`config.mk`:
```
export PLATFORM = asap7
export DESIGN_NAME = mouse_device_sm_flat
export DESIGN_NICKNAME = d
export VERILOG_FILES = /design/src/rtl/mouse_device_sm_pkg.sv /design/src/rtl/mouse_device_sm_if.sv /design/src/rtl/mouse_motion_accum.sv /design/src/rtl/mouse_device_sm.sv /design/src/flat_wrapper.sv
export SDC_FILE = /design/constraint.sdc
export NUM_CORES = 1
export LEC_CHECK = 0
export ABC_AREA = 0
export ABC_CLOCK_PERIOD_IN_PS = 1920
export BUFFER_PORTS_ARGS = -buffer_cell BUFx2_ASAP7_75t_R
export CAP_MARGIN = 20
export CORE_ASPECT_RATIO = 0.9
export CORE_MARGIN = 1
export CORE_UTILIZATION = 32
export CORNER = WC
export DETAILED_ROUTE_END_ITERATION = 7
export PLACE_DENSITY = 0.54
export REMOVE_ABC_BUFFERS = 1
export SYNTH_ARGS = -nofsm -noshare
export SYNTH_HDL_FRONTEND = slang
export SYNTH_HIERARCHICAL = 1
export SYNTH_MINIMUM_KEEP_SIZE = 0
export SYNTH_SLANG_ARGS = --single-unit
```
`constraint.sdc`:
```
# times in ps, capacitances in fF
create_clock -name CLK -period 1920 [get_ports CLK]
set_clock_uncertainty 20 [all_clocks]
set_input_delay 96 -clock CLK [delete_from_list [all_inputs] [get_ports CLK]]
set_output_delay 96 -clock CLK [all_outputs]
set_load 1 [all_outputs]
```
`src/rtl/mouse_device_sm_pkg.sv`:
```
// Shared PS/2 definitions for the host- and device-side FSMs.
// Contents:
//   ps2_state_e  - device FSM state encodings (also driven onto the debug LEDs)
//   ps2_action_e - action deferred until the command response has been sent
//   Cmd*/Resp*   - PS/2 command and response byte values
//   decode_cmd   - maps a received command byte to its deferred action
//   sat_add      - 9-bit signed saturating accumulate, returns {overflow, sum}
package mouse_device_sm_pkg;

  localparam int unsigned AccW = 9;

  typedef enum logic [3:0] {
    StSelftest = 4'h0,
    StSendAa   = 4'h1,
    StWaitAa   = 4'h2,
    StSendId   = 4'h3,
    StWaitId   = 4'h4,
    StIdle     = 4'h5,
    StSendResp = 4'h6,
    StWaitResp = 4'h7,
    StSendStat = 4'h8,
    StWaitStat = 4'h9,
    StSendDx   = 4'hA,
    StWaitDx   = 4'hB,
    StSendDy   = 4'hC,
    StWaitDy   = 4'hD
  } ps2_state_e;

  typedef enum logic [2:0] {
    ActReset,
    ActGetId,
    ActEnable,
    ActDisable,
    ActResend
  } ps2_action_e;

  localparam logic [7:0] CmdReset       = 8'hFF;
  localparam logic [7:0] CmdEnable      = 8'hF4;
  localparam logic [7:0] CmdDisable     = 8'hF5;
  localparam logic [7:0] CmdDefaults    = 8'hF6;
  localparam logic [7:0] CmdGetId       = 8'hF2;
  localparam logic [7:0] RespAck        = 8'hFA;
  localparam logic [7:0] RespResend     = 8'hFE;
  localparam logic [7:0] RespSelftestOk = 8'hAA;
  localparam logic [7:0] RespDeviceId   = 8'h00;

  function automatic ps2_action_e decode_cmd(logic [7:0] b);
    case (b)
      CmdReset:                return ActReset;
      CmdGetId:                return ActGetId;
      CmdEnable:               return ActEnable;
      CmdDisable, CmdDefaults: return ActDisable;
      default:                 return ActResend;
    endcase
  endfunction

  function automatic logic [AccW:0] sat_add(logic [AccW-1:0] acc, logic [7:0] inc);
    logic signed [AccW:0] sum;
    sum = $signed({acc[AccW-1], acc}) + $signed({{2{inc[7]}}, inc});
    if (sum > 10'sd255) begin
      return {1'b1, 9'h0FF};
    end else if (sum < -10'sd256) begin
      return {1'b1, 9'h100};
    end
    return {1'b0, sum[AccW-1:0]};
  endfunction

endpackage

```
`src/rtl/mouse_device_sm_if.sv`:
```
// Byte-level link between the device FSM and its PS/2 receiver/transmitter.
//   byte_rx/byte_rx_valid/byte_rx_error : received byte, valid pulse, error pulse
//   send_byte/byte_to_send              : one-cycle transmit request and its byte
//   byte_sent                           : transmitter done pulse
// master = device FSM, slave = PS/2 PHY.
interface mouse_device_sm_if;
  logic [7:0] byte_rx;
  logic       byte_rx_valid;
  logic       byte_rx_error;
  logic       send_byte;
  logic [7:0] byte_to_send;
  logic       byte_sent;

  modport master (
    input  byte_rx, byte_rx_valid, byte_rx_error, byte_sent,
    output send_byte, byte_to_send
  );

  modport slave (
    output byte_rx, byte_rx_valid, byte_rx_error, byte_sent,
    input  send_byte, byte_to_send
  );
endinterface

```
`src/rtl/mouse_motion_accum.sv`:
```
// Motion accumulator: sums dx/dy into 9-bit saturating signed accumulators with
// sticky per-axis overflow, latches buttons, and snapshots into packet registers.
//   enable_i     : accept move_valid_i (stream enabled)
//   move_*_i     : motion increment, buttons, event pulse
//   clear_i      : drop all accumulated motion
//   snap_i       : copy accumulators to packet regs and clear them this cycle
//   pending_o    : motion accumulated since last snapshot
//   pkt_*_o      : snapshot contents for the packet being sent
module mouse_motion_accum
  import mouse_device_sm_pkg::*;
(
  input  logic            CLK,
  input  logic            RESET,
  input  logic            enable_i,
  input  logic            move_valid_i,
  input  logic [7:0]      move_dx_i,
  input  logic [7:0]      move_dy_i,
  input  logic [2:0]      buttons_i,
  input  logic            clear_i,
  input  logic            snap_i,
  output logic            pending_o,
  output logic [AccW-1:0] pkt_dx_o,
  output logic [AccW-1:0] pkt_dy_o,
  output logic            pkt_xovf_o,
  output logic            pkt_yovf_o,
  output logic [2:0]      pkt_buttons_o
);

  logic [AccW-1:0] acc_x_q, acc_x_d, acc_y_q, acc_y_d;
  logic [AccW-1:0] pkt_x_q, pkt_x_d, pkt_y_q, pkt_y_d;
  logic            xovf_q, xovf_d, yovf_q, yovf_d, pend_q, pend_d;
  logic            pkt_xovf_q, pkt_xovf_d, pkt_yovf_q, pkt_yovf_d;
  logic [2:0]      btn_q, btn_d, pkt_btn_q, pkt_btn_d;
  logic [AccW:0]   sum_x, sum_y;

  always_comb begin
    acc_x_d    = acc_x_q;
    acc_y_d    = acc_y_q;
    xovf_d     = xovf_q;
    yovf_d     = yovf_q;
    btn_d      = btn_q;
    pend_d     = pend_q;
    pkt_x_d    = pkt_x_q;
    pkt_y_d    = pkt_y_q;
    pkt_xovf_d = pkt_xovf_q;
    pkt_yovf_d = pkt_yovf_q;
    pkt_btn_d  = pkt_btn_q;

    if (snap_i) begin
      pkt_x_d    = acc_x_q;
      pkt_y_d    = acc_y_q;
      pkt_xovf_d = xovf_q;
      pkt_yovf_d = yovf_q;
      pkt_btn_d  = btn_q;
      acc_x_d    = '0;
      acc_y_d    = '0;
      xovf_d     = 1'b0;
      yovf_d     = 1'b0;
      pend_d     = 1'b0;
    end

    // Accumulate on top of the (possibly just cleared) value so a move in the
    // snapshot cycle belongs to the next packet.
    sum_x = sat_add(acc_x_d, move_dx_i);
    sum_y = sat_add(acc_y_d, move_dy_i);
    if (move_valid_i && enable_i) begin
      acc_x_d = sum_x[AccW-1:0];
      acc_y_d = sum_y[AccW-1:0];
      xovf_d  = xovf_d | sum_x[AccW];
      yovf_d  = yovf_d | sum_y[AccW];
      btn_d   = buttons_i;
      pend_d  = 1'b1;
    end

    if (clear_i) begin
      acc_x_d = '0;
      acc_y_d = '0;
      xovf_d  = 1'b0;
      yovf_d  = 1'b0;
      btn_d   = '0;
      pend_d  = 1'b0;
    end
  end

  always_ff @(posedge CLK) begin
    if (RESET) begin
      acc_x_q    <= '0;
      acc_y_q    <= '0;
      xovf_q     <= 1'b0;
      yovf_q     <= 1'b0;
      btn_q      <= '0;
      pend_q     <= 1'b0;
      pkt_x_q    <= '0;
      pkt_y_q    <= '0;
      pkt_xovf_q <= 1'b0;
      pkt_yovf_q <= 1'b0;
      pkt_btn_q  <= '0;
    end else begin
      acc_x_q    <= acc_x_d;
      acc_y_q    <= acc_y_d;
      xovf_q     <= xovf_d;
      yovf_q     <= yovf_d;
      btn_q      <= btn_d;
      pend_q     <= pend_d;
      pkt_x_q    <= pkt_x_d;
      pkt_y_q    <= pkt_y_d;
      pkt_xovf_q <= pkt_xovf_d;
      pkt_yovf_q <= pkt_yovf_d;
      pkt_btn_q  <= pkt_btn_d;
    end
  end

  assign pending_o     = pend_q;
  assign pkt_dx_o      = pkt_x_q;
  assign pkt_dy_o      = pkt_y_q;
  assign pkt_xovf_o    = pkt_xovf_q;
  assign pkt_yovf_o    = pkt_yovf_q;
  assign pkt_buttons_o = pkt_btn_q;

endmodule

```
`src/rtl/mouse_device_sm.sv`:
```
// PS/2 mouse device-side protocol FSM: self-test/ID announce, host command
// handling with FA/FE responses, and 3-byte stream packets.
//   CLK, RESET       : clock, synchronous active-high reset
//   bus (master)     : byte receive/transmit handshake with the PS/2 PHY
//   move_*_i         : motion increment, buttons {middle,right,left}, event pulse
//   stream_enabled_o : data reporting enabled
//   current_state_o  : FSM state code for debug LEDs
module mouse_device_sm
  import mouse_device_sm_pkg::*;
#(
  parameter int unsigned SELFTEST_CYCLES = 500000,
  parameter int unsigned TX_TIMEOUT      = 1000000
) (
  input  logic                     CLK,
  input  logic                     RESET,
  mouse_device_sm_if.master        bus,
  input  logic [7:0]               move_dx_i,
  input  logic [7:0]               move_dy_i,
  input  logic [2:0]               buttons_i,
  input  logic                     move_valid_i,
  output logic                     stream_enabled_o,
  output logic [3:0]               current_state_o
);

  localparam logic [31:0] SelftestLast = 32'(SELFTEST_CYCLES - 1);
  localparam logic [31:0] TimeoutLast  = 32'(TX_TIMEOUT - 1);

  ps2_state_e  state_q, state_d, sent_next;
  ps2_action_e act_q, act_d, cmd_act_q, cmd_act_d, rx_act;
  logic [31:0] cnt_q, cnt_d;
  logic [7:0]  tx_byte_q, tx_byte_d;
  logic        send_q, send_d, stream_q, stream_d;
  logic        cmd_pend_q, cmd_pend_d, resend_q, resend_d;
  logic        rx_evt, wait_st, accum_clr, snap;

  logic            pending;
  logic [AccW-1:0] pkt_dx, pkt_dy;
  logic            pkt_xovf, pkt_yovf;
  logic [2:0]      pkt_btn;

  mouse_motion_accum u_accum (
    .CLK           (CLK),
    .RESET         (RESET),
    .enable_i      (stream_q),
    .move_valid_i  (move_valid_i),
    .move_dx_i     (move_dx_i),
    .move_dy_i     (move_dy_i),
    .buttons_i     (buttons_i),
    .clear_i       (accum_clr),
    .snap_i        (snap),
    .pending_o     (pending),
    .pkt_dx_o      (pkt_dx),
    .pkt_dy_o      (pkt_dy),
    .pkt_xovf_o    (pkt_xovf),
    .pkt_yovf_o    (pkt_yovf),
    .pkt_buttons_o (pkt_btn)
  );

  assign rx_evt = bus.byte_rx_valid | bus.byte_rx_error;
  assign rx_act = bus.byte_rx_error ? ActResend : decode_cmd(bus.byte_rx);

  always_comb begin
    state_d    = state_q;
    cnt_d      = cnt_q;
    send_d     = 1'b0;
    tx_byte_d  = tx_byte_q;
    stream_d   = stream_q;
    act_d      = act_q;
    cmd_pend_d = cmd_pend_q;
    cmd_act_d  = cmd_act_q;
    resend_d   = resend_q;
    accum_clr  = 1'b0;
    snap       = 1'b0;
    wait_st    = 1'b0;
    sent_next  = StIdle;

    // Outside IDLE a command is parked; the newest one overwrites.
    if (rx_evt && state_q != StIdle) begin
      cmd_pend_d = 1'b1;
      cmd_act_d  = rx_act;
    end

    case (state_q)
      StSelftest: begin
        if (cnt_q == SelftestLast) begin
          state_d = StSendAa;
          cnt_d   = '0;
        end else begin
          cnt_d = cnt_q + 32'd1;
        end
      end
      StSendAa: begin
        send_d    = 1'b1;
        tx_byte_d = RespSelftestOk;
        cnt_d     = '0;
        state_d   = StWaitAa;
      end
      StSendId: begin
        send_d    = 1'b1;
        tx_byte_d = RespDeviceId;
        cnt_d     = '0;
        state_d   = StWaitId;
      end
      StSendResp: begin
        send_d    = 1'b1;
        tx_byte_d = (act_q == ActResend) ? RespResend : RespAck;
        cnt_d     = '0;
        state_d   = StWaitResp;
      end
      StSendStat: begin
        send_d    = 1'b1;
        tx_byte_d = {pkt_yovf, pkt_xovf, pkt_dy[AccW-1], pkt_dx[AccW-1], 1'b1, pkt_btn};
        cnt_d     = '0;
        state_d   = StWaitStat;
      end
      StSendDx: begin
        send_d    = 1'b1;
        tx_byte_d = pkt_dx[7:0];
        cnt_d     = '0;
        state_d   = StWaitDx;
      end
      StSendDy: begin
        send_d    = 1'b1;
        tx_byte_d = pkt_dy[7:0];
        cnt_d     = '0;
        state_d   = StWaitDy;
      end
      StWaitAa:   begin wait_st = 1'b1; sent_next = StSendId;   end
      StWaitId:   begin wait_st = 1'b1; sent_next = StIdle;     end
      StWaitStat: begin wait_st = 1'b1; sent_next = StSendDx;   end
      StWaitDx:   begin wait_st = 1'b1; sent_next = StSendDy;   end
      StWaitDy:   begin wait_st = 1'b1; sent_next = StIdle;     end
      StWaitResp: begin
        wait_st = 1'b1;
        case (act_q)
          ActReset:  sent_next = StSelftest;
          ActGetId:  sent_next = StSendId;
          default:   sent_next = StIdle;
        endcase
        if (bus.byte_sent) begin
          case (act_q)
            ActReset, ActDisable: begin
              stream_d  = 1'b0;
              accum_clr = 1'b1;
              resend_d  = 1'b0;
            end
            ActEnable: stream_d = 1'b1;
            default: ;
          endcase
        end
      end
      StIdle: begin
        if (cmd_pend_q) begin
          act_d      = cmd_act_q;
          cmd_pend_d = rx_evt;
          cmd_act_d  = rx_evt ? rx_act : cmd_act_q;
          state_d    = StSendResp;
        end else if (rx_evt) begin
          act_d   = rx_act;
          state_d = StSendResp;
        end else if (stream_q && (pending || resend_q)) begin
          // A timed-out packet is resent from the held snapshot; fresh motion
          // stays in the accumulator for the following packet.
          snap     = ~resend_q;
          resend_d = 1'b0;
          state_d  = StSendStat;
        end
      end
      default: begin
        state_d = StSelftest;
        cnt_d   = '0;
      end
    endcase

    if (wait_st) begin
      if (bus.byte_sent) begin
        state_d = sent_next;
        cnt_d   = '0;
      end else if (cnt_q == TimeoutLast) begin
        state_d = StIdle;
        cnt_d   = '0;
        if (state_q inside {StWaitStat, StWaitDx, StWaitDy}) resend_d = 1'b1;
      end else begin
        cnt_d = cnt_q + 32'd1;
      end
    end
  end

  always_ff @(posedge CLK) begin
    if (RESET) begin
      state_q    <= StSelftest;
      cnt_q      <= '0;
      send_q     <= 1'b0;
      tx_byte_q  <= 8'h00;
      stream_q   <= 1'b0;
      act_q      <= ActResend;
      cmd_pend_q <= 1'b0;
      cmd_act_q  <= ActResend;
      resend_q   <= 1'b0;
    end else begin
      state_q    <= state_d;
      cnt_q      <= cnt_d;
      send_q     <= send_d;
      tx_byte_q  <= tx_byte_d;
      stream_q   <= stream_d;
      act_q      <= act_d;
      cmd_pend_q <= cmd_pend_d;
      cmd_act_q  <= cmd_act_d;
      resend_q   <= resend_d;
    end
  end

  assign bus.send_byte     = send_q;
  assign bus.byte_to_send  = tx_byte_q;
  assign stream_enabled_o  = stream_q;
  assign current_state_o   = state_q;

endmodule

```
`src/flat_wrapper.sv`:
```
// flat-port wrapper written by rule: the top's interface ports become plain ports
module mouse_device_sm_flat import mouse_device_sm_pkg::*;
#(
  parameter int unsigned SELFTEST_CYCLES = 500000,
  parameter int unsigned TX_TIMEOUT      = 1000000
)
  (CLK, RESET, move_dx_i, move_dy_i, buttons_i, move_valid_i, stream_enabled_o, current_state_o, bus_byte_rx, bus_byte_rx_valid, bus_byte_rx_error, bus_byte_sent, bus_send_byte, bus_byte_to_send);
  mouse_device_sm_if bus_i ();
  input  logic CLK;
  input  logic RESET;
  input  logic [7:0] move_dx_i;
  input  logic [7:0] move_dy_i;
  input  logic [2:0] buttons_i;
  input  logic move_valid_i;
  output logic stream_enabled_o;
  output logic [3:0] current_state_o;
  input wire logic [$bits(bus_i.byte_rx)-1:0] bus_byte_rx;
  input wire logic [$bits(bus_i.byte_rx_valid)-1:0] bus_byte_rx_valid;
  input wire logic [$bits(bus_i.byte_rx_error)-1:0] bus_byte_rx_error;
  input wire logic [$bits(bus_i.byte_sent)-1:0] bus_byte_sent;
  output wire logic [$bits(bus_i.send_byte)-1:0] bus_send_byte;
  output wire logic [$bits(bus_i.byte_to_send)-1:0] bus_byte_to_send;
  assign bus_i.byte_rx = bus_byte_rx;
  assign bus_i.byte_rx_valid = bus_byte_rx_valid;
  assign bus_i.byte_rx_error = bus_byte_rx_error;
  assign bus_i.byte_sent = bus_byte_sent;
  assign bus_send_byte = bus_i.send_byte;
  assign bus_byte_to_send = bus_i.byte_to_send;
  mouse_device_sm #(.SELFTEST_CYCLES(SELFTEST_CYCLES), .TX_TIMEOUT(TX_TIMEOUT)) u_core (.CLK(CLK), .RESET(RESET), .bus(bus_i), .move_dx_i(move_dx_i), .move_dy_i(move_dy_i), .buttons_i(buttons_i), .move_valid_i(move_valid_i), .stream_enabled_o(stream_enabled_o), .current_state_o(current_state_o));
endmodule
```
`asap7_excerpts/config.mk`:
```
# From asap7/config.mk (excerpt)
# A value set with ?= is a default, which the design's own settings replace.
export DONT_USE_CELLS          = *x1p*_ASAP7* *xp*_ASAP7*
export DONT_USE_CELLS          += SDF* ICG*
export IO_PLACER_H             ?= M4
export IO_PLACER_V             ?= M5
export MIN_ROUTING_LAYER       ?= M2
export MIN_CLK_ROUTING_LAYER   ?= M4
export MAX_ROUTING_LAYER       ?= M7
```
`asap7_excerpts/tech.lef`:
```
# From asap7/lef/asap7_tech_1x_201209.lef (excerpt)
LAYER M1
  TYPE ROUTING ;
  DIRECTION VERTICAL ;
  PITCH 0.036 ;
  WIDTH 0.018 ;
END M1
LAYER M2
  TYPE ROUTING ;
  DIRECTION HORIZONTAL ;
  WIDTH 0.018 ;
  PITCH 0.045 0.036 ;
END M2
LAYER M3
  TYPE ROUTING ;
  DIRECTION VERTICAL ;
  PITCH 0.036 ;
  WIDTH 0.018 ;
END M3
LAYER M4
  TYPE ROUTING ;
  DIRECTION HORIZONTAL ;
  PITCH 0.048 ;
  WIDTH 0.024 ;
END M4
LAYER M5
  TYPE ROUTING ;
  DIRECTION VERTICAL ;
  PITCH 0.048 ;
  WIDTH 0.024 ;
END M5
LAYER M6
  TYPE ROUTING ;
  DIRECTION HORIZONTAL ;
  PITCH 0.064 ;
  WIDTH 0.032 ;
END M6
LAYER M7
  TYPE ROUTING ;
  DIRECTION VERTICAL ;
  PITCH 0.064 ;
  WIDTH 0.032 ;
  TYPE ROUTING ;
  DIRECTION VERTICAL ;
END M7
# From asap7/lef/asap7sc7p5t_28_R_1x_220121a.lef (excerpt)
SITE asap7sc7p5t
  CLASS CORE ;
  SIZE 0.054 BY 0.270 ;
END asap7sc7p5t
```
`asap7_excerpts/setRC.tcl`:
```
# From asap7/setRC.tcl (excerpt)
# Resistance in kohm and capacitance in fF, per um of wire. Final timing uses extracted values instead.
set_layer_rc -layer M2 -resistance 4.62311E-02 -capacitance 1.84542E-01
set_layer_rc -layer M3 -resistance 3.63251E-02 -capacitance 1.53955E-01
set_layer_rc -layer M4 -resistance 2.03083E-02 -capacitance 1.89434E-01
set_layer_rc -layer M5 -resistance 1.93005E-02 -capacitance 1.71593E-01
set_layer_rc -layer M6 -resistance 1.18619E-02 -capacitance 1.76146E-01
set_layer_rc -layer M7 -resistance 1.25311E-02 -capacitance 1.47030E-01
set_wire_rc -signal -resistance 3.23151E-02 -capacitance 1.73323E-01
set_wire_rc -clock -resistance 5.13971E-02 -capacitance 1.44549E-01
```
`asap7_excerpts/cells.lib`:
```
/* Excerpt of the cell library that the flow read, with its values unchanged. It holds, for a
   selection of cell families, the type with the most total area after synthesis. It also covers
   part of the worst setup path after synthesis. Some of that path's arcs have their delay table,
   with only the index points near the path's slews and loads. Where several tables fit an arc's
   edges, the slowest sets its delay; tables that set no delay on this path are left out. Further
   tables are examples, with their first few index points only. All files have the units and
   conditions of the first. Other cells, attributes and tables are omitted. */
/* asap7/lib/NLDM/asap7sc7p5t_AO_RVT_SS_nldm_211120.lib.gz */
library (asap7sc7p5t_AO_RVT_SS_nldm_211120) {
  delay_model : table_lookup;
  capacitive_load_unit (1,ff);
  leakage_power_unit : "1pW";
  time_unit : "1ps";
  voltage_unit : "1V";
  nom_temperature : 100;
  nom_voltage : 0.63;
  operating_conditions (PVT_0P63V_100C) {
    process : 1;
    temperature : 100;
    voltage : 0.63;
  }
  lu_table_template (delay_template_7x7_x1) {
    variable_1 : input_net_transition;
    variable_2 : total_output_net_capacitance;
  }
  cell (AO32x1_ASAP7_75t_R) {
    area : 0.11664;
    pin (Y) {
      direction : output;
      function : "(A1 * A2 * A3) + (B1 * B2)";
      timing () {
        related_pin : "B2";
        timing_sense : positive_unate;
        timing_type : combinational;
        when : "(A1 * A2 * !A3 * B1)";
        cell_fall (delay_template_7x7_x1) {
          index_1 ("10, 20, 40, 80");
          index_2 ("0.72, 1.44, 2.88, 5.76");
          values ( \
            "44.4481, 49.647, 58.4521, 73.6474", \
            "47.0937, 52.4011, 61.1537, 76.3831", \
            "53.621, 58.9036, 67.6824, 83.0006", \
            "65.0846, 70.5443, 79.3017, 94.5786" \
          );
        }
      }
    }
    pin (A1) {
      direction : input;
      capacitance : 0.466978;
    }
    pin (A2) {
      direction : input;
      capacitance : 0.382854;
    }
    pin (A3) {
      direction : input;
      capacitance : 0.431154;
    }
    pin (B1) {
      direction : input;
      capacitance : 0.415392;
    }
    pin (B2) {
      direction : input;
      capacitance : 0.373094;
    }
  }
}
/* asap7/lib/NLDM/asap7sc7p5t_INVBUF_RVT_SS_nldm_220122.lib.gz */
library (asap7sc7p5t_INVBUF_RVT_SS_nldm_211120) {
  lu_table_template (delay_template_7x7_x1) {
    variable_1 : input_net_transition;
    variable_2 : total_output_net_capacitance;
  }
  cell (BUFx2_ASAP7_75t_R) {
    area : 0.0729;
    leakage_power () {
      value : 1885.9;
    }
    pin (Y) {
      direction : output;
      function : "A";
      timing () {
        related_pin : "A";
        timing_sense : positive_unate;
        timing_type : combinational;
        cell_fall (delay_template_7x7_x1) {
          index_1 ("10, 20, 40");
          index_2 ("5.76, 11.52");
          values ( \
            "41.8852, 56.3616", \
            "45.5072, 60.0092", \
            "52.5143, 66.8659" \
          );
        }
      }
    }
    pin (A) {
      direction : input;
      capacitance : 0.5065;
    }
  }
  cell (INVx1_ASAP7_75t_R) {
    area : 0.04374;
    pin (Y) {
      direction : output;
      function : "!A";
      timing () {
        related_pin : "A";
        timing_sense : negative_unate;
        timing_type : combinational;
        cell_fall (delay_template_7x7_x1) {
          index_1 ("20, 40, 80");
          index_2 ("1.44, 2.88, 5.76");
          values ( \
            "17.2632, 24.2587, 38.2193", \
            "23.5335, 31.9242, 45.8725", \
            "32.2549, 44.0278, 61.344" \
          );
        }
      }
    }
    pin (A) {
      direction : input;
      capacitance : 0.578766;
    }
  }
}
/* asap7/lib/NLDM/asap7sc7p5t_OA_RVT_SS_nldm_211120.lib.gz */
library (asap7sc7p5t_OA_RVT_SS_nldm_211120) {
  power_lut_template (power_template_7x7_x1) {
    variable_1 : input_transition_time;
    variable_2 : total_output_net_capacitance;
  }
  cell (OA211x2_ASAP7_75t_R) {
    area : 0.11664;
    leakage_power () {
      value : 2244.72;
    }
    pin (Y) {
      direction : output;
      function : "(A1 * B * C) + (A2 * B * C)";
      internal_power () {
        related_pin : "C";
        when : "(!A1 * A2 * B)";
        rise_power (power_template_7x7_x1) {
          index_1 ("5, 10, 20");
          index_2 ("1.44, 2.88, 5.76");
          values ( \
            "0.144204, 0.147983, 0.153356", \
            "0.143526, 0.147316, 0.152739", \
            "0.142332, 0.146423, 0.15177" \
          );
        }
      }
    }
    pin (A1) {
      direction : input;
      capacitance : 0.452518;
    }
    pin (A2) {
      direction : input;
      capacitance : 0.481403;
    }
    pin (B) {
      direction : input;
      capacitance : 0.364942;
    }
    pin (C) {
      direction : input;
      capacitance : 0.375156;
    }
  }
}
/* asap7/lib/NLDM/asap7sc7p5t_SEQ_RVT_SS_nldm_220123.lib */
library (asap7sc7p5t_SEQ_RVT_SS_nldm_220123) {
  power_lut_template (passive_power_template_7x1) {
    variable_1 : input_transition_time;
  }
  cell (DFFHQNx1_ASAP7_75t_R) {
    area : 0.2916;
    leakage_power () {
      value : 3148.24;
    }
    pin (QN) {
      direction : output;
      function : "IQN";
    }
    pin (CLK) {
      direction : input;
      capacitance : 0.446638;
      internal_power () {
        when : "(!D * !QN)";
        fall_power (passive_power_template_7x1) {
          index_1 ("5, 10");
          values ( \
            "0.451302, 0.449199" \
          );
        }
      }
    }
    pin (D) {
      direction : input;
      capacitance : 0.524726;
    }
    ff (IQN,IQNN) {
      clocked_on : "CLK";
      next_state : "!D";
    }
  }
}
/* asap7/lib/NLDM/asap7sc7p5t_SIMPLE_RVT_SS_nldm_211120.lib.gz */
library (asap7sc7p5t_SIMPLE_RVT_SS_nldm_211120) {
  lu_table_template (delay_template_7x7_x1) {
    variable_1 : input_net_transition;
    variable_2 : total_output_net_capacitance;
  }
  cell (AND4x1_ASAP7_75t_R) {
    area : 0.10206;
    pin (Y) {
      direction : output;
      function : "(A * B * C * D)";
      timing () {
        related_pin : "C";
        timing_sense : positive_unate;
        timing_type : combinational;
        cell_rise (delay_template_7x7_x1) {
          index_1 ("20, 40, 80, 160");
          index_2 ("1.44, 2.88");
          values ( \
            "52.4657, 63.4462", \
            "56.3401, 67.2773", \
            "63.245, 74.4758", \
            "74.1178, 85.4863" \
          );
        }
      }
    }
    pin (A) {
      direction : input;
      capacitance : 0.553061;
    }
    pin (B) {
      direction : input;
      capacitance : 0.510941;
    }
    pin (C) {
      direction : input;
      capacitance : 0.507309;
    }
    pin (D) {
      direction : input;
      capacitance : 0.526481;
    }
  }
  cell (FAx1_ASAP7_75t_R) {
    area : 0.20412;
    pin (CON) {
      direction : output;
      function : "(!A * !B) + (!A * !CI) + (!B * !CI)";
    }
    pin (SN) {
      direction : output;
      function : "(A * B * !CI) + (A * !B * CI) + (!A * B * CI) + (!A * !B * !CI)";
      timing () {
        related_pin : "CON";
        timing_sense : negative_unate;
        timing_type : combinational_fall;
        when : "(A * B * !CI)";
        cell_fall (delay_template_7x7_x1) {
          index_1 ("80, 160");
          index_2 ("1.44, 2.88");
          values ( \
            "40.5144, 53.7964", \
            "54.2927, 72.6105" \
          );
        }
      }
    }
    pin (A) {
      direction : input;
      capacitance : 1.68142;
    }
    pin (B) {
      direction : input;
      capacitance : 1.83977;
    }
    pin (CI) {
      direction : input;
      capacitance : 1.3961;
    }
  }
  cell (NAND2x1_ASAP7_75t_R) {
    area : 0.08748;
    leakage_power () {
      value : 1019.9;
    }
    pin (Y) {
      direction : output;
      function : "(!A) + (!B)";
    }
    pin (A) {
      direction : input;
      capacitance : 0.924899;
    }
    pin (B) {
      direction : input;
      capacitance : 0.924444;
    }
  }
  cell (NOR2x1_ASAP7_75t_R) {
    area : 0.08748;
    pin (Y) {
      direction : output;
      function : "(!A * !B)";
      timing () {
        related_pin : "A";
        timing_sense : negative_unate;
        timing_type : combinational;
        cell_fall (delay_template_7x7_x1) {
          index_1 ("20, 40");
          index_2 ("1.44, 2.88");
          values ( \
            "21.118, 28.2535", \
            "28.3449, 35.9602" \
          );
        }
      }
    }
    pin (A) {
      direction : input;
      capacitance : 0.940205;
    }
    pin (B) {
      direction : input;
      capacitance : 0.955654;
    }
  }
  cell (OR3x1_ASAP7_75t_R) {
    area : 0.08748;
    pin (Y) {
      direction : output;
      function : "(A) + (B) + (C)";
      timing () {
        related_pin : "C";
        timing_sense : positive_unate;
        timing_type : combinational;
        cell_fall (delay_template_7x7_x1) {
          index_1 ("5, 10, 20");
          index_2 ("0.72, 1.44, 2.88");
          values ( \
            "43.1336, 48.6578, 57.6897", \
            "44.2832, 49.8127, 58.8612", \
            "46.2898, 51.8108, 60.8392" \
          );
        }
      }
    }
    pin (A) {
      direction : input;
      capacitance : 0.549179;
    }
    pin (B) {
      direction : input;
      capacitance : 0.510903;
    }
    pin (C) {
      direction : input;
      capacitance : 0.511424;
    }
  }
}
```
# After elaboration in Yosys (flattened, before gate mapping)
# Index checks and enable logic that the tools add are counted.
totals:
  ff_bits: 101
  inputBits: 33
  word_cells: 144
op_classes:
  add_sub_neg: 3
  n_lt_le_gt_ge: 4
  eq_ne: 27
  mux: 67
  bitwise: 4
  reduce_logical: 19
ops:
  columns: ["op", "n"]
  rows:
  - ["$mux W32", 4]
  - ["$pmux W32 S2", 1]
  - ["$mux W10", 6]
  - ["$pmux W8 S6", 1]
  - ["$eq A8 B8 Y1 const B", 5]
  - ["$mux W9", 4]
  - ["$pmux W4 S9", 1]
  - ["$add A32 B1 Y32 const B", 1]
  - ["$eq A32 B19 Y1 const B", 1]
  - ["$eq A32 B20 Y1 const B", 1]
  - ["$mux W1", 31]
  - ["$mux W4", 7]
  - ["$eq A4 B4 Y1 const B", 6]
  - ["$mux W3", 7]
  - ["$add A9 B8 Y10", 2]
  - ["$gt A10 B9 Y1 const B", 2]
  - ["$lt A10 B9 Y1 const B", 2]
  - ["$eq A4 B3 Y1 const B", 4]
  - ["$pmux W4 S4", 1]
  - ["$pmux W3 S4", 1]
  - ["$reduce_or A6 Y1", 2]
  - ["$eq A4 B2 Y1 const B", 2]
  - ["$reduce_or A7 Y1", 1]
  - ["$eq A3 B2 Y1 const B", 2]
  - ["other kinds (20)", 29]

# Depth between registers and ports, before layout
depth:
  depth_word: 14
  ltp_mapped: 23
  depth_no_buf: 18

# Cells and area by module
# Netlist, hierarchy kept.
modules_own_cells:
  columns: ["mod", "instances", "cells_per_inst", "area_per_inst_um2", "seq_area_each_um2"]
  rows:
  - ["mouse_device_sm", 1, 413, 49.674, 15.746]
  - ["mouse_motion_accum", 1, 406, 48.449, 13.705]

# Worst setup path after synthesis
# OpenSTA, ideal clock, no wires.
synth_path:
  kind: "reg-to-reg"
  start: "register u_core.state_q[2] (netlist: u_core/current_state_o[2])"
  end: "register u_core.u_accum.acc_y_q[5]"
  t_arrival_ps: 1177.9
  required_time_ps: 1870.2
  path_slack_ps: 692.3
  stages_incl_launch_ff: 23
  n_path_buf: 6
  synth_period_minus_slack_ps: 1227.7
  cell_sequence: "DFFHQNx1 BUFx2 INVx2 AND4x1 BUFx2 BUFx2 AND4x1 BUFx12f BUFx6f BUFx3 NOR2x1 FAx1 INVx1 AO21x1 AO221x1 AO32x1 OA221x2 OR3x1 FAx1 NAND2x1 AND3x1 AND4x1 AO221x1"
synth_between:
  elab_chain_len: 9
synth_rtl:
  columns: ["element", "line", "rtl"]
  rows:
  - ["start: declaration", "mouse_device_sm.sv:28", "ps2_state_e state_q, state_d, sent_next;"]
  - ["start signal: assignment", "mouse_device_sm.sv:191", "state_q <= StSelftest;"]
  - ["start signal: assignment", "mouse_device_sm.sv:201", "state_q <= state_d;"]
  - ["$eq A4 B3 Y1 (*)", "mouse_device_sm.sv:83", "case (state_q)"]
  - ["$mux W1 (*)", "mouse_device_sm.sv:83", null]
  - ["net u_core.snap", "mouse_device_sm.sv:34", "logic rx_evt, wait_st, accum_clr, snap;"]
  - ["$mux W9 (*)", "mouse_motion_accum.sv:49", "if (snap_i) begin"]
  - ["$add A9 B8 Y10", "mouse_device_sm_pkg.sv:59", "sum = $signed({acc[AccW-1], acc}) + $signed({{2{inc[7]}}, inc});"]
  - ["$lt A10 B9 Y1", "mouse_device_sm_pkg.sv:62", "end else if (sum < -10'sd256) begin"]
  - ["$mux W1", "mouse_device_sm_pkg.sv:62", null]
  - ["$mux W1", "mouse_device_sm_pkg.sv:60", "if (sum > 10'sd255) begin"]
  - ["$mux W10", "mouse_device_sm_pkg.sv:65", "return {1'b0, sum[AccW-1:0]};"]
  - ["$mux W9 (*)", "mouse_motion_accum.sv:66", "if (move_valid_i && enable_i) begin"]
  - ["end signal: assignment", "mouse_motion_accum.sv:100", "acc_y_q <= acc_y_d;"]
  - ["end: declaration", "mouse_motion_accum.sv:29", "logic [AccW-1:0] acc_x_q, acc_x_d, acc_y_q, acc_y_d;"]
# The timed path passes the listed nets; every way through them passes the cells marked *.
# A chain may end at the register's enable or synchronous reset.

# Worst setup path in the final report
layout_path:
  start: "register u_core.state_q[0] (netlist: u_core/current_state_o[0])"
  end: "register u_core.u_accum.acc_y_q[5]"
# The elaborated chain is that of the path after synthesis.

# The excerpt's cells in the synthesized netlist
synth_cells_by_type:
  columns: ["cell", "n", "area_um2"]
  rows:
  - ["DFFHQNx1", 101, 29.452]
  - ["OA211x2", 58, 6.765]
  - ["BUFx2", 83, 6.051]
  - ["NAND2x1", 58, 5.074]
  - ["NOR2x1", 48, 4.199]
  - ["INVx1", 93, 4.068]
  - ["OR3x1", 24, 2.100]
  - ["AND4x1", 19, 1.939]
  - ["AO32x1", 12, 1.400]
  - ["FAx1", 4, 0.816]
  - ["types not in the excerpt (35)", 319, 36.260]
  - ["total", 819, 98.123]

# Slew, load and delay along the worst setup path after synthesis
# OpenSTA, ideal clock, no wires.
synth_launch:
  kind: "reg-to-reg"
  launch_clk_at_ps: 0.0
synth_arcs:
  columns: ["cell", "pins", "edges", "input_slew_ps", "output_load_fF", "arc_delay_ps"]
  rows:
  - ["DFFHQNx1", "CLK->QN", "rise->fall", 0.0, 0.51, 64.7]
  - ["BUFx2", "A->Y", "fall->fall", 27.8, 6.84, 50.9]
  - ["INVx2", "A->Y", "fall->rise", 40.8, 5.21, 34.5]
  - ["AND4x1", "D->Y", "rise->rise", 44.8, 0.51, 48.5]
  - ["BUFx2", "A->Y", "rise->rise", 21.0, 5.06, 42.8]
  - ["BUFx2", "A->Y", "rise->rise", 41.5, 4.86, 49.1]
  - ["AND4x1", "C->Y", "rise->rise", 40.4, 2.18, 62.0]
  - ["BUFx12f", "A->Y", "rise->rise", 43.1, 11.91, 37.8]
  - ["BUFx6f", "A->Y", "rise->rise", 22.3, 9.20, 34.6]
  - ["BUFx3", "A->Y", "rise->rise", 28.0, 6.20, 41.2]
  - ["NOR2x1", "A->Y", "rise->fall", 35.6, 1.85, 28.9]
  - ["FAx1", "CI->CON", "fall->rise", 31.7, 1.36, 44.0]
  - ["INVx1", "A->Y", "rise->fall", 71.9, 3.62, 45.8]
  - ["AO21x1", "A1->Y", "fall->fall", 51.2, 1.31, 46.3]
  - ["AO221x1", "A1->Y", "fall->fall", 21.7, 1.27, 51.6]
  - ["AO32x1", "B2->Y", "fall->fall", 24.8, 2.59, 61.0]
  - ["OA221x2", "A2->Y", "fall->fall", 36.4, 0.51, 59.1]
  - ["OR3x1", "C->Y", "fall->fall", 16.8, 1.40, 50.8]
  - ["FAx1", "CI->CON", "fall->rise", 25.7, 3.23, 66.4]
  - ["FAx1", "CON->SN", "rise->fall", 121.2, 2.36, 57.8]
  - ["NAND2x1", "B->Y", "fall->rise", 82.1, 5.79, 73.6]
  - ["AND3x1", "C->Y", "rise->rise", 101.2, 1.02, 52.3]
  - ["AND4x1", "D->Y", "rise->rise", 26.0, 0.44, 44.9]
  - ["AO221x1", "C->Y", "rise->rise", 19.3, 0.52, 29.1]
synth_path_end:
  t_arrival_ps: 1177.9
  required_time_ps: 1870.2
  path_slack_ps: 692.3

==> results by group <==
Outcome
  – Status: finished, final reports clean

Yosys
  – XOR/XNOR Fraction of Synth Area: 5.23%
  – Register area share after synthesis: 30.0%
  – Adder-cell share of the synthesized area: 1.63%
  – Cell variety after synth: 45
  – Largest family of logic cells by synthesized area: simple AND/OR/NAND/NOR gates
  – Yosys warning total: 34
  – Simple-gate area share of the yosys netlist: 26.6%
  – Compound-cell area share of the yosys netlist: 25.0%
  – Mapped Cells: 819
  – Synthesized flop and latch total: 101
  – Syn avg cell area: 0.120 um2
  – Mapped cell area: 98.1 um2

Clocking
  – # hold bufs at CTS: 0
  – Clk buf depth: 2
  – TritonCTS buffer count: 9
  – CTS tree: built
  – Post-cts resize count: 0
  – H-tree levels: 3
  – CTS root buf: BUFx4
  – Sink Count: 101
  – Latest clock arrival within the worst-skew pair: 104 ps
  – CTS clk-pin slew, worst paths: 52 ps
  – Setup bufs post-CTS: 0

Worst setup path
  – CP Max Fanout: 45
  – CP Class: register to register
  – Arrival time worst endpoint: 1515 ps
  – CP max-delay cell: AND4x1
  – Delay-heaviest family, CP: simple AND/OR/NAND/NOR gates
  – CP endpoint kind: register
  – CP max stage delay: 151 ps
  – Crit path cell chain: INVx1 > AND4x1 > AND4x1 > BUFx5 > NOR2x2 > NAND2x1 > INVx1 > FAx1 > INVx1 > AO21x1 > AO221x1 > AO32x1 > OA221x2 > OR3x1 > FAx1 > NAND2x1 > AND3x1 > AND4x1 > AO221x1
  – Nature of the critical path startpoint: register
  – Crit path required time: 1982 ps
  – Critical path buffers and inverters: 4

Route
  – Vias post-DR: 6754
  – Drt pass-1 iters: 4
  – Routed WL: 1920 um
  – Drt wl/cell: 2.09 um
  – Starting DRT DRC Count: 211
  – Final ANT Viol Nets: 0
  – Via density: 7.36
  – DRC viols: 0

Timing
  – Final Max Slew Viols: 0
  – Fin. Hold Viols: 0
  – Sum of negative setup slack: 0 ps
  – RSZ-0062 raised after global routing: false
  – Worst-Margin Slew: 254 ps
  – # setup viols final: 0
  – Period Utilization, post-route: 75.6%
  – Fmax: 0.689 GHz
  – Final min period: 1452 ps
  – Slew HR: 20.6%

Die
  – # rows: 61
  – Core ar.: 303 um2
  – Die area: 381 um2
  – Die width: 20.5 um
  – Initial Util: 32.4%
  – IO Pins: 47
  – Die Height: 18.6 um

Layout
  – Multi-input logic area: 57.4 um2
  – Leading cell type in the layout, fill and taps excluded: DFFHQNx1
  – Synthesis-to-finish area growth: 3.24%
  – Layout cell share with drive strength beyond 1: 34.7%
  – Most frequent cells in the layout: DFFHQNx1 (101), INVx1 (92), OA211x2 (58), NAND2x1 (58), BUFx2 (50)
  – Nets: 828
  – Diodes inserted: 0
  – Fin area: 101 um2
  – Fin util: 33.4%
  – Fill cells: 1433
  – Register Area: 29.5 um2

Placed design
  – IO Port Bufs: 46
  – Area after DPL: 98.4 um2
  – HPWL after DPL: 1410 um
  – Final GP Congestion: 0.532

Global routing
  – Total grt overflow: 0
  – First-pass GRT wire length: 3030 um
  – Largest net degree at the start of global routing: 46
  – All-Layer GR Usage: 6.19%
  – Number of global-route vias before repair: 6032

Pwr
  – Peak supply drop: 295 uV
  – Lkg Pwr: 1350 nW
  – Tot Pwr: 0.0895 mW
  – Power density over cell area: 884 nW/um2

Run
  – Max-cap viol count: 0

Hold path
  – Type of the tightest min-delay check: input pin to register
-- sequential cells by signal, indices dropped and copies added (netlist names) --
register	flops
u_core/act_q	3
u_core/bus.byte_to_send	8
u_core/bus.send_byte	1
u_core/cmd_act_q	3
u_core/cmd_pend_q	1
u_core/cnt_q	32
u_core/current_state_o	4
u_core/resend_q	1
u_core/stream_enabled_o	1
u_core/u_accum/acc_x_q	9
u_core/u_accum/acc_y_q	9
u_core/u_accum/btn_q	3
u_core/u_accum/pending_o	1
u_core/u_accum/pkt_buttons_o	3
u_core/u_accum/pkt_dx_o	9
u_core/u_accum/pkt_dy_o	9
u_core/u_accum/pkt_xovf_o	1
u_core/u_accum/pkt_yovf_o	1
u_core/u_accum/xovf_q	1
u_core/u_accum/yovf_q	1
-- power by group --
part	leakage [nW]	switching, mW	internal, mW
clock network	38.8	0.0195	0.0134
registers	256	0.000290	0.0488
logic	1050	0.00345	0.00272
total	1350	0.0232	0.0649
-- synthesized netlist by cell type, drive strengths merged --
library cell | instances | share of area, %
AO31 | 4 | 0.95
OA211 | 58 | 6.9
AND2 | 35 | 3.1
DFFHQN | 101 | 30
OA221 | 1 | 0.24
AND3 | 41 | 3.7
AOI21 | 10 | 1.2
OR3 | 24 | 2.1
OAI21 | 14 | 1.7
NAND2 | 58 | 5.2
OR5 | 6 | 0.71
OR4 | 22 | 2.3
AO22 | 3 | 0.40
AO221 | 14 | 2.1
MAJ | 6 | 0.80
OA31 | 3 | 0.67
AND5 | 2 | 0.24
OR2 | 17 | 1.5
AO222 | 2 | 0.36
AOI221 | 1 | 0.21
AO32 | 12 | 1.4
NOR2 | 50 | 4.6
OA21 | 39 | 4.1
AND4 | 22 | 2.3
AOI211 | 4 | 0.71
INV | 95 | 4.4
AO21 | 40 | 3.6
XOR2 | 13 | 2.1
FA | 4 | 0.83
AOI22 | 2 | 0.30
NAND3 | 3 | 0.49
OA22 | 1 | 0.15
XNOR2 | 19 | 3.1
NOR3 | 2 | 0.33
OAI22 | 1 | 0.15
BUF | 90 | 7.1
-- layout make-up --
cell class | count | area share, %
clock inverter | 5 | 1.37
clock buffer | 11 | 1.45
inverter | 95 | 4.23
timing repair buffer | 51 | 3.71
tap | 122 | 3.51
multi-input combinational | 533 | 56.6
sequential | 101 | 29.1
-- routing by layer --
metal | track usage [%] | vias up | wire length [um]
M5 | 1.36 | 0 | 38
M7 | 0 | - | 0
M2 | 15.0 | 3718 | 858
M4 | 1.57 | 43 | 89
M3 | 12.2 | 247 | 933
M1 | - | 2746 | -
M6 | 0 | 0 | 0
-- stage by stage --
step                      cells  worst slack, ps  hold WS [ps]
after global routing        918              411          3.66
final                       918              468          13.6
after detailed placement    902              490          72.1
after global placement      902              514          71.1
after floorplan             729              211          66.5
after CTS                   918              488          7.89
-- worst reg2reg max path: stages (launching register included) --
cell	delay [ps]
DFFHQNx1	147
INVx1	98
AND4x1	152
AND4x1	72
BUFx5	83
NOR2x2	69
NAND2x1	29
INVx1	23
FAx1	48
INVx1	50
AO21x1	49
AO221x1	53
AO32x1	64
OA221x2	62
OR3x1	51
FAx1	134
NAND2x1	95
AND3x1	57
AND4x1	46
AO221x1	30
-- cell families (layout without fill, tap and decap cells) --
| kind of cell | count (synthesis) | in the layout |
|---|---|---|
| DFF | 101 | 101 |
| and+or+nand+nor | 282 | 282 |
| AOI/OAI and AO/OA | 209 | 209 |
| adders and majority gates | 10 | 10 |
| buffers and inverters | 185 | 162 |
| xor gates and xnor gates | 32 | 32 |
-- final timing paths --
kind,startpoint,end,slack (ps),cells after the start
setup / recovery,u_core/current_state_o[0],u_core/u_accum/acc_y_q[5],468,19
hold reg to reg,u_core/stream_enabled_o,u_core/stream_enabled_o,71,1
hold / removal,buttons_i[0],u_core/u_accum/btn_q[0],14,2
setup reg to reg,u_core/current_state_o[0],u_core/u_accum/acc_y_q[5],468,19
No activity file was read; power rests on OpenSTA's default activity.
